--- config.mk ---
export PLATFORM = asap7
export DESIGN_NAME = bus_transfer_sequencer
export DESIGN_NICKNAME = d
export VERILOG_FILES = /design/src/rtl/tau_pkg.sv /design/src/rtl/bus_mux_n.sv /design/src/rtl/bus_transfer_sequencer.sv
export SDC_FILE = /design/constraint.sdc
export NUM_CORES = 1
export LEC_CHECK = 0
export BUFFER_PORTS_ARGS = -buffer_cell BUFx2_ASAP7_75t_R
export CAP_MARGIN = 20
export CORE_ASPECT_RATIO = 1.1
export CORE_MARGIN = 1
export CORE_UTILIZATION = 48
export CORNER = BC
export CTS_BUF_LIST = BUFx8_ASAP7_75t_R BUFx16f_ASAP7_75t_R
export CTS_CLUSTER_DIAMETER = 10
export DETAILED_ROUTE_END_ITERATION = 16
export PLACE_DENSITY = 0.88
export SYNTH_ARGS = -nofsm -noshare
export SYNTH_HDL_FRONTEND = slang
export SYNTH_SLANG_ARGS = --single-unit
--- constraint.sdc ---
# times in ps, capacitances in fF
create_clock -name clock -period 400 [get_ports clock]
set_clock_uncertainty 15 [all_clocks]
set_input_delay 20 -clock clock [delete_from_list [all_inputs] [get_ports clock]]
set_output_delay 20 -clock clock [all_outputs]
set_load 0.5 [all_outputs]
--- src/rtl/tau_pkg.sv ---
// Shared types for the register-transfer sequencer: FSM state encoding and the
// default bus width.
package tau_pkg;

  localparam int WORD_SIZE_DEF = 8;

  typedef enum logic [1:0] {
    IDLE  = 2'd0,
    READ  = 2'd1,
    WRITE = 2'd2,
    DONE  = 2'd3
  } xfer_state_t;

endpackage

--- src/rtl/bus_mux_n.sv ---
// NUM_REGS:1 word multiplexer onto the shared data bus. Output is forced to zero
// when inactive so idle/reset cycles never drive register data onto the bus.
module bus_mux_n #(
  parameter  int WORD_SIZE = 8,
  parameter  int NUM_REGS  = 4,
  localparam int SEL_W     = $clog2(NUM_REGS)
) (
  input  logic [NUM_REGS*WORD_SIZE-1:0] i_data,
  input  logic [SEL_W-1:0]              i_sel,
  input  logic                          i_active,
  output logic [WORD_SIZE-1:0]          o_data
);

  // Only the selected slice reaches the output, so unknowns on other
  // registers can never leak onto the bus.
  always_comb begin
    o_data = '0;
    if (i_active) begin
      for (int i = 0; i < NUM_REGS; i++) begin
        if (i_sel == SEL_W'(i)) o_data = i_data[i*WORD_SIZE +: WORD_SIZE];
      end
    end
  end

endmodule

--- src/rtl/bus_transfer_sequencer.sv ---
// Sequences a register-to-register move over the shared bus:
// IDLE -> READ -> WRITE -> DONE, with illegal requests rejected in IDLE.
module bus_transfer_sequencer
  import tau_pkg::*;
#(
  parameter  int WORD_SIZE = WORD_SIZE_DEF,
  parameter  int NUM_REGS  = 4,
  localparam int SEL_W     = $clog2(NUM_REGS)
) (
  input  logic                          clock,
  input  logic                          reset,
  input  logic                          req_valid,
  output logic                          req_ready,
  input  logic [SEL_W-1:0]              src_sel,
  input  logic [SEL_W-1:0]              dst_sel,
  input  logic [NUM_REGS*WORD_SIZE-1:0] reg_out,
  output logic [WORD_SIZE-1:0]          bus_value,
  output logic [NUM_REGS-1:0]           reg_enable,
  output logic [NUM_REGS-1:0]           reg_read,
  output logic [NUM_REGS-1:0]           reg_write,
  output logic                          done,
  output logic                          err
);

  xfer_state_t      r_state;
  logic [SEL_W-1:0] r_src;
  logic [SEL_W-1:0] r_dst;
  logic             r_done;
  logic             r_err;

  logic             w_legal;
  logic             w_active;
  logic             w_is_write;

  assign w_legal = (src_sel != dst_sel) &&
                   (int'(src_sel) < NUM_REGS) &&
                   (int'(dst_sel) < NUM_REGS);

  always_ff @(posedge clock) begin
    if (reset) begin
      r_state <= IDLE;
      r_src   <= '0;
      r_dst   <= '0;
      r_done  <= 1'b0;
      r_err   <= 1'b0;
    end else begin
      r_done <= 1'b0;
      r_err  <= 1'b0;
      case (r_state)
        IDLE: begin
          if (req_valid) begin
            if (w_legal) begin
              r_src   <= src_sel;
              r_dst   <= dst_sel;
              r_state <= READ;
            end else begin
              r_err   <= 1'b1;
            end
          end
        end
        READ:  r_state <= WRITE;
        WRITE: begin
          r_state <= DONE;
          r_done  <= 1'b1;
        end
        DONE:    r_state <= IDLE;
        default: r_state <= IDLE;
      endcase
    end
  end

  assign req_ready = (r_state == IDLE);
  assign done      = r_done;
  assign err       = r_err;

  // Reset gates the strobes combinationally so a reset landing in WRITE can
  // never let the destination capture the bus.
  assign w_active   = !reset && ((r_state == READ) || (r_state == WRITE));
  assign w_is_write = (r_state == WRITE);

  always_comb begin
    reg_enable = '0;
    reg_read   = '0;
    reg_write  = '0;
    if (w_active) begin
      for (int i = 0; i < NUM_REGS; i++) begin
        if (r_src == SEL_W'(i)) begin
          reg_enable[i] = 1'b1;
          reg_read[i]   = 1'b1;
        end
        if (w_is_write && (r_dst == SEL_W'(i))) begin
          reg_enable[i] = 1'b1;
          reg_write[i]  = 1'b1;
        end
      end
    end
  end

  bus_mux_n #(
    .WORD_SIZE (WORD_SIZE),
    .NUM_REGS  (NUM_REGS)
  ) u_bus_mux (
    .i_data   (reg_out),
    .i_sel    (r_src),
    .i_active (w_active),
    .o_data   (bus_value)
  );

endmodule

==> results of run 1 <==
routing by layer:
layer	up-vias	routed length (um)
M7	-	0
M6	0	0
M5	0	41
M4	42	19
M3	83	141
M2	595	108
M1	496	-
how the worst min path moves through the flow:
stage                     from        to  slack (ps)
floorplan                reset  r_dst[0]           2
global placement         reset  r_dst[1]          20
detailed placement       reset  r_dst[1]          21
CTS                  req_valid       err           7
global route        src_sel[1]  r_src[1]           9
finish               req_valid       err           7
stage by stage:
stage / area [um2] / std cells
after floorplan: 12.57 / 101
after global placement: 17.32 / 193
after detailed placement: 17.32 / 193
after CTS: 18.06 / 199
after global routing: 18.06 / 199
final: 18.06 / 199
critical path, cell delays in order, from the launching register on:
cell and delay, ps:
DFFHQNx1 79, INVx1 58, AO211x2 30, AND4x2 24, BUFx2 13
state kept, by name, summed over array words and instances, names as in the netlist:
name / cells
done: 1
err: 1
r_dst: 2
r_src: 2
r_state: 2
area by class of cell:
class,instances,area [um2]
Clock buffer,3,0.5249
Fill cell,141,6.590
Inverter,12,0.5540
Multi-Input combinational cell,74,8.879
Sequential cell,8,2.333
Tap cell,38,1.108
Timing Repair Buffer,64,4.666
logic make-up (layout without fill, tap and decap cells):
kind of cell | after synthesis | in the layout
AO/OA/AOI/OAI | 18 | 18
XOR/XNOR | 3 | 3
buffers and inverters | 19 | 79
flip-flops | 8 | 8
AND/OR/NAND/NOR | 53 | 53
report_power, final:
| part | internal [mW] | total [mW] | switching [mW] |
|---|---|---|---|
| logic | 0.0397 | 0.0678 | 0.0281 |
| clock network | 0.0338 | 0.0455 | 0.0117 |
| registers | 0.0369 | 0.0478 | 0.0109 |
what timing repair did:
item | 4_1_cts | 5_1_grt
endpoints found under the hold margin | 5 | 0
setup buffers | 0 | 0
hold buffers | 3 | 0
cell usage after synthesis:
| cell | count |
|---|---|
| BUFx6f | 1 |
| AO33x2 | 2 |
| DFFHQNx1 | 8 |
| AND4x2 | 6 |
| AO32x1 | 2 |
| AO211x2 | 8 |
| XNOR2x2 | 2 |
| AND2x4 | 1 |
| INVx1 | 10 |
| AOI221x1 | 4 |
| NOR2x1 | 1 |
| AND2x2 | 11 |
| NAND2x1 | 1 |
| BUFx3 | 2 |
| AO21x1 | 2 |
| AND3x1 | 13 |
| AND4x1 | 2 |
| BUFx12f | 1 |
| XOR2x1 | 1 |
| INVx2 | 2 |
| AND5x1 | 1 |
| OR3x1 | 16 |
| NAND3x1 | 1 |
| BUFx2 | 3 |
==> impl_results.md, run 1 <==
- Status: completed
- PostCTS Resize Cnt: 0
- Highest net fanout along the worst path: 22
- Grt ovf: 0
- ANT nets after route: 0
- Critical Path Start: r_src[1]
- #FFs+latches synth: 8
- Post-Syn Area per Cell: 0.1244 um2
- Pwr/cell area: 8914 nW/um2
- Compound-Gate Fraction of Synth Area: 26.91%
- Yosys warning count: 1
- Fin worst setup slack: 128.2 ps
- Final critical-path required period: 271.8 ps
- Max VDD drop: 0.004129 V
- Max Fclk: 3679 MHz
- Clock Root Buffer: BUFx8
- Synth area leaders: DFFHQNx1 (19%), AO211x2 (15%), OR3x1 (11%)
- Slew Limit Fails: 0
- Final hold slack: 7.318 ps
- TritonCTS Buffers: 3
- Yosys top cell area share: 18.56%
- Die Y: 7.366 um
- Final period utilization: 67.96%
- Post-synthesis adder-cell area fraction: 0%
- Overall Power: 0.1610 mW
- Clk Latency, worst-skew pair: 31 ps
- Avg WL per Cell: 1.558 um
- Share of cells above drive strength 1: 61.49%
- Max cap viols: 0
- Largest family of logic cells by synthesized area: simple AND/OR/NAND/NOR gates
- Synthesized Nets: 140
- # DRC: 0
- Detailed Route WL: 310 um
- R2R cell count: 1
- Layout Utilization: 73.27%
- DRT Pass-1 Iters: 2
- Yosys top cell by area: DFFHQNx1
- Syn Std Cell Area: 12.57 um2
- Diodes inserted: 0
- Via count: 1216
- Clk pin slew, worst setup/hold paths: 8 ps
- HP Class: in -> reg
- Finish-stage setup viols: 0
- Crit Path Class: reg -> out
- Simple-Gate Fraction of Synth Area: 39.79%
- Least-Margin Pin Slew: 113.4 ps
- Most common cell after layout, fill and taps aside: BUFx2
- Xor-xnor portion of the synthesized cell area: 3.944%
- Die X: 6.878 um
- Fin. Hold Viols: 0
- CTS H-tree depth: 1
- Port Buf Inserts: 61
- Starting Density: 50.98%
- # rows: 19
- Sequential area share after synthesis: 18.56%
- Reg2Reg Setup Slack: 261 ps
- Final HPWL DP: 253.7 um
- CP Data Arrival Time: 237 ps
- Pre-CTS WS: 162.7 ps
- Capture point of the worst reg-to-reg path: r_src[1]
- Routability cong.: 0.4764
- Core area: 24.65 um2
- M4 Track Usage GR: 1.852%
- All-Layer GR Usage: 7.656%
- Setup TNS Final: 0 ps
- I/O pins: 62
- Worst EP required: 365 ps
- Static leakage: 10.77 nW
- First-pass GRT wire length: 499 um
- Setup crit end: bus_value[1]
- Endpoint class of the critical path: output port
- CTS max path bufs: 2
- Synthesized instance count: 101
- Routed vias/inst: 6.111
- Most frequent cells in the layout: BUFx2 (64), OR3x1 (16), AND3x1 (13)
- RSZ-0062 raised after global routing: false
- RR Startpoint: r_src[1]
- Initial drt markers: 20
- Global Route M2 Usage: 14.31%
- Worst Hold Depth: 3
- CTS tree: built
- Busiest grt layer: M3
- Die ar.: 50.66 um2
- Area grow syn2layout: 43.73%
- Max-slew headroom: 64.56%
- Count of cell types in the netlist: 24
- Vias in the first global route: 1178
- Final net count: 202
- Largest net degree at the start of global routing: 24
- Startpoint Class: flip-flop
- Clock sinks: 8
- M3 Resource Use GR: 14.90%
Note: power is estimated with default switching activity, not from simulation.
==> inputs of run 2 (changes only) <==
--- a/config.mk
+++ b/config.mk
@@ -9,12 +9,12 @@
 export CAP_MARGIN = 20
 export CORE_ASPECT_RATIO = 1.1
 export CORE_MARGIN = 1
-export CORE_UTILIZATION = 48
+export CORE_UTILIZATION = 40
 export CORNER = BC
 export CTS_BUF_LIST = BUFx8_ASAP7_75t_R BUFx16f_ASAP7_75t_R
 export CTS_CLUSTER_DIAMETER = 10
 export DETAILED_ROUTE_END_ITERATION = 16
-export PLACE_DENSITY = 0.88
+export PLACE_DENSITY = 0.79
 export SYNTH_ARGS = -nofsm -noshare
 export SYNTH_HDL_FRONTEND = slang
 export SYNTH_SLANG_ARGS = --single-unit
==> constraint.sdc (replaced) <==
# times in ps, capacitances in fF
create_clock -name clock -period 240 [get_ports clock]
set_clock_uncertainty 15 [all_clocks]
set_input_delay 12 -clock clock [delete_from_list [all_inputs] [get_ports clock]]
set_output_delay 12 -clock clock [all_outputs]
set_load 0.5 [all_outputs]
==> run 2 against run 1 <==
Net effect:
- the run now ends with hold timing unresolved
- combinational power rose by 83%
- non-clock buffer count is 4 higher
- first-iteration DRC count shrank 40%
- global-route usage fell by 0.60 points
- clock-buffer cell count unchanged
- routed wire length grew 6.1%
- critical path type unchanged
- largest cell class unchanged
==> impl_results.md, run 2 (synthesis results as in run 1) <==
- Status: finished with violations
- Violations in the final reports: hold timing
- Crit path max-delay family: flip-flops
- Max Fclk: 4493 MHz
- Starting Density: 41.88%
- Highest net fanout along the worst path: 17
- Clock Root Buffer: BUFx8
- Crit Path Class: reg -> out
- Detailed Route WL: 329 um
- Largest stage delay, worst path: 56 ps
- Vias in the first global route: 1192
- Pwr/cell area: 14660 nW/um2
- Global Route M2 Usage: 13.14%
- R2R cell count: 3
- Max-slew headroom: 78.54%
- Diodes inserted: 0
- CTS tree: built
- CTS max path bufs: 2
- Clk Latency, worst-skew pair: 31 ps
- Die Y: 7.878 um
- Fillers: 165
- Routed vias/inst: 5.821
- M3 Resource Use GR: 14.21%
- Clock sinks: 8
- Least-Margin Pin Slew: 68.67 ps
- Via count: 1205
- Avg WL per Cell: 1.589 um
- Fin. Hold Viols: 1
- Endpoint class of the critical path: output port
- DP Area: 17.61 um2
- Post-CTS Setup Repair Bufs: 0
- Finish-stage setup viols: 0
- Layout Utilization: 61.66%
- Capture point of the worst reg-to-reg path: r_state[0]
- Max cap viols: 0
- M4 Track Usage GR: 3.988%
- I/O pins: 62
- Critical-path cell list: INVx2 > AO211x2 > AND4x2 > BUFx2
- Final HPWL DP: 264.5 um
- Register Area: 2.333 um2
- Final critical-path required period: 222.5 ps
- Final period utilization: 92.73%
- Critical-path top delay cell: DFFHQNx1
- Share of cells above drive strength 1: 62.42%
- Largest regs: r_dst: 2 flops, r_src: 2 flops, r_state: 2 flops
- Startpoint Class: flip-flop
- Overall Power: 0.2712 mW
- Post-route cell area: 18.50 um2
- # DRC: 0
- Largest net degree at the start of global routing: 22
- Worst Hold Endpoint: r_src[0]
- Routability cong.: 0.4935
- Busiest grt layer: M3
- Hold Path Origin: src_sel[0]
- Area occupied by multi-input gates: 8.879 um2
- Die X: 7.344 um
- Port Buf Inserts: 61
- Worst Path Buf+Inv: 2
- Final hold slack: -0.009475 ps
- Slew Limit Fails: 0
- Worst Hold Depth: 4
- TritonCTS Buffers: 3
- ANT nets after route: 0
- Setup TNS Final: 0 ps
- Final net count: 206
- CTS H-tree depth: 1
- Reg2Reg Setup Slack: 103 ps
- DRT Pass-1 Iters: 2
- All-Layer GR Usage: 7.055%
- Max VDD drop: 0.005533 V
- Grt ovf: 0
- Die ar.: 57.86 um2
- RSZ-0062 raised after global routing: false
- Most frequent cells in the layout: BUFx2 (66), OR3x1 (16), AND3x1 (13)
- First-pass GRT wire length: 508 um
- HP Class: in -> reg
- Static leakage: 11.08 nW
- Area grow syn2layout: 47.22%
- CP Data Arrival Time: 196 ps
- RR Startpoint: r_state[1]
- # rows: 21
- Most common cell after layout, fill and taps aside: BUFx2
- Core area: 30.01 um2
- Clk pin slew, worst setup/hold paths: 7 ps
- Worst EP required: 213 ps
- Initial drt markers: 12
## run 2: worst max path at each step
stage,endpoint,cells after the start,startpoint
3_3_place_gp,bus_value[1],4,r_src[0]
4_1_cts,bus_value[3],4,r_src[0]
3_5_place_dp,bus_value[5],4,r_src[0]
5_1_grt,bus_value[4],4,r_src[0]
6_report,bus_value[3],4,r_src[0]
2_1_floorplan,bus_value[1],4,r_state[0]
## run 2: cell type report
class                      count  share of cell area, %
sequential                     8                  12.61
inverter                      12                  2.994
clock buffer                   3                  2.837
multi-input combinational     74                  47.99
tap                           42                  6.619
timing repair buffer          68                  26.95
## run 2: repair_timing
action,4_1_cts,5_1_grt
hold endpoints to repair,6,0
hold buffers,5,0
resized for setup,0,0
## run 2: metal layers
metal | routed length [um] | vias up | share of wire, %
M1 | - | 504 | -
M2 | 99 | 590 | 30
M3 | 146 | 86 | 44
M4 | 62 | 25 | 19
M5 | 20 | 0 | 6.1
M6 | 0 | 0 | 0
M7 | 0 | - | 0
## run 2: worst min-delay path: cells and delay by family
family          cells  cell delay, ps
compound gates      1               7
buf+inv             2              16
simple gates        1              11
## run 2: report_power, final
| part | leakage [nW] | switching (mW) | internal, mW |
|---|---|---|---|
| registers | 1.30 | 0.0100 | 0.0615 |
| logic | 9.33 | 0.0564 | 0.0680 |
| clock network | 0.457 | 0.0189 | 0.0563 |
## run 2: metrics by stage
stage / hold slack (ps) / setup WS [ps] / instances
6_report: -0.009475 / 17.45 / 207
3_5_place_dp: 12.88 / 50.67 / 199
2_1_floorplan: -6.318 / 86.54 / 101
3_3_place_gp: 12.85 / 53.93 / 199
4_1_cts: 0.02107 / 17.01 / 207
5_1_grt: 1.151 / 10.70 / 207
==> inputs of run 3 (changes only) <==
--- a/config.mk
+++ b/config.mk
@@ -11,9 +11,9 @@
 export CORE_MARGIN = 1
 export CORE_UTILIZATION = 40
 export CORNER = BC
-export CTS_BUF_LIST = BUFx8_ASAP7_75t_R BUFx16f_ASAP7_75t_R
 export CTS_CLUSTER_DIAMETER = 10
 export DETAILED_ROUTE_END_ITERATION = 16
+export MAX_ROUTING_LAYER = M5
 export PLACE_DENSITY = 0.79
 export SYNTH_ARGS = -nofsm -noshare
 export SYNTH_HDL_FRONTEND = slang
==> run 3 against run 2 <==
Net effect:
- the flow now finishes without violations
- register-to-register slack improved by 2 ps
- core utilization fell by 1.5 points
- flip-flop and latch count did not move
- total power fell by 16%
==> impl_results.md, run 3 (synthesis results as in run 1) <==
- CTS H-tree depth: 1
- Core area: 30.01 um2
- TritonCTS Buffers: 3
- Net Switching: 0.08339 mW
- Via count: 1212
- DR WL M3: 146 um
- Comb pwr share: 54.2%
- Flop pwr share: 31.0%
- Register Area: 2.333 um2
- Finish-stage setup viols: 0
- Max cap viols: 0
- Largest regs: r_dst: 2 flops, r_src: 2 flops, r_state: 2 flops
- Clock Root Buffer: BUFx2
- Area occupied by multi-input gates: 8.879 um2
- Static leakage: 10.67 nW
- Die Y: 7.878 um
- Critical Path Start: r_src[0]
- Grt ovf: 0
- Startpoint Class: flip-flop
- DR WL M4: 54 um
- Most frequent cells in the layout: BUFx2 (67), OR3x1 (16), AND3x1 (13)
- Final critical-path required period: 219.3 ps
- Sw Ratio: 36.47%
- Pre-CTS WS: 51.20 ps
- Highest net fanout along the worst path: 17
- I/O pins: 62
- Vias in the first global route: 1186
- All-Layer GR Usage: 9.357%
- Initial drt markers: 20
- # rows: 21
- Final period utilization: 91.37%
- Endpoint class of the critical path: output port
- # DRC: 0
- Final net count: 204
- Slew Limit Fails: 0
- ANT nets after route: 0
- DRT Pass-1 Iters: 2
- Diodes inserted: 0
- Area grow syn2layout: 43.62%
- Largest net degree at the start of global routing: 22
- Fillers: 169
- Most common cell after layout, fill and taps aside: BUFx2
- PostCTS Resize Cnt: 0
- CP Data Arrival Time: 192 ps
- Routability cong.: 0.5496
- WL M2: 107 um
- Die X: 7.344 um
- Fin worst setup slack: 20.70 ps
- Power Internal: 0.1453 mW
- Clock Power Share: 14.8%
- RSZ-0062 raised after global routing: false
- Die ar.: 57.86 um2
- Crit Path Class: reg -> out
- Final HPWL DP: 266.7 um
- Clock sinks: 8
- Least-Margin Pin Slew: 68.24 ps
- Fin. Hold Viols: 0
- Status: completed
- Pwr/cell area: 12670 nW/um2
- Starting Density: 41.88%
- Clk pin slew, worst setup/hold paths: 11 ps
- Hold Path Origin: req_valid
- Layout Utilization: 60.16%
- Max VDD drop: 0.004537 V
- Share of cells above drive strength 1: 61.96%
- HP Class: in -> reg
- Clk Latency, worst-skew pair: 28 ps
- Final hold slack: 2.663 ps
- First-pass GRT wire length: 522 um
- Detailed Route WL: 327 um
- Setup TNS Final: 0 ps
- Max-slew headroom: 78.68%
- CTS max path bufs: 2
- CTS tree: built
- RR Startpoint: r_state[1]
- Worst EP required: 213 ps
- Max Fclk: 4560 MHz
- Routed vias/inst: 5.912
- Port Buf Inserts: 61
- Avg WL per Cell: 1.595 um
run 3: final timing paths:
check | slack, ps | endpoint | depth (start not counted)
max | 21 | bus_value[2] | 4
min | 3 | err | 3
max reg2reg | 104 | r_state[0] | 3
min reg2reg | 39 | r_dst[0] | 1
run 3: worst max-delay path: stages, from the launching register on:
cell and delay (ps):
DFFHQNx1 57, INVx2 37, AO211x2 32, AND4x2 24, BUFx2 13
run 3: repair_timing:
action,in CTS,in global routing
hold buffers,3,0
setup buffers,0,0
hold endpoints to repair,6,0
run 3: final cells by class:
class / count / area share (%)
well taps: 42 / 6.785
inverters: 12 / 3.069
clock buffers: 3 / 1.212
flip-flops and latches: 8 / 12.92
multi-input cells: 74 / 49.19
repair buffers: 66 / 26.82
run 3: per-stage QoR:
step,area (um2),power [mW],instances
floorplan,12.57,0.1671,101
detailed placement,17.61,0.1955,199
global placement,17.61,0.1938,199
global route,18.05,0.2373,205
finish,18.05,0.2287,205
CTS,18.05,0.2301,205
run 3: metal layers:
metal	share of wire, %	GRT usage (%)
M2	33	14.31
M3	45	14.37
M4	17	3.612
M5	5.5	2.868
M6	0	-
M7	0	-
run 3: power groups by stage:
stage                     combinational (mW)  sequential, mW  clock [mW]
after floorplan                       0.0963          0.0708           0
after global placement                 0.122          0.0722           0
after detailed placement               0.123          0.0725           0
after CTS                              0.125          0.0710      0.0345
after global routing                   0.130          0.0716      0.0362
final                                  0.124          0.0710      0.0338
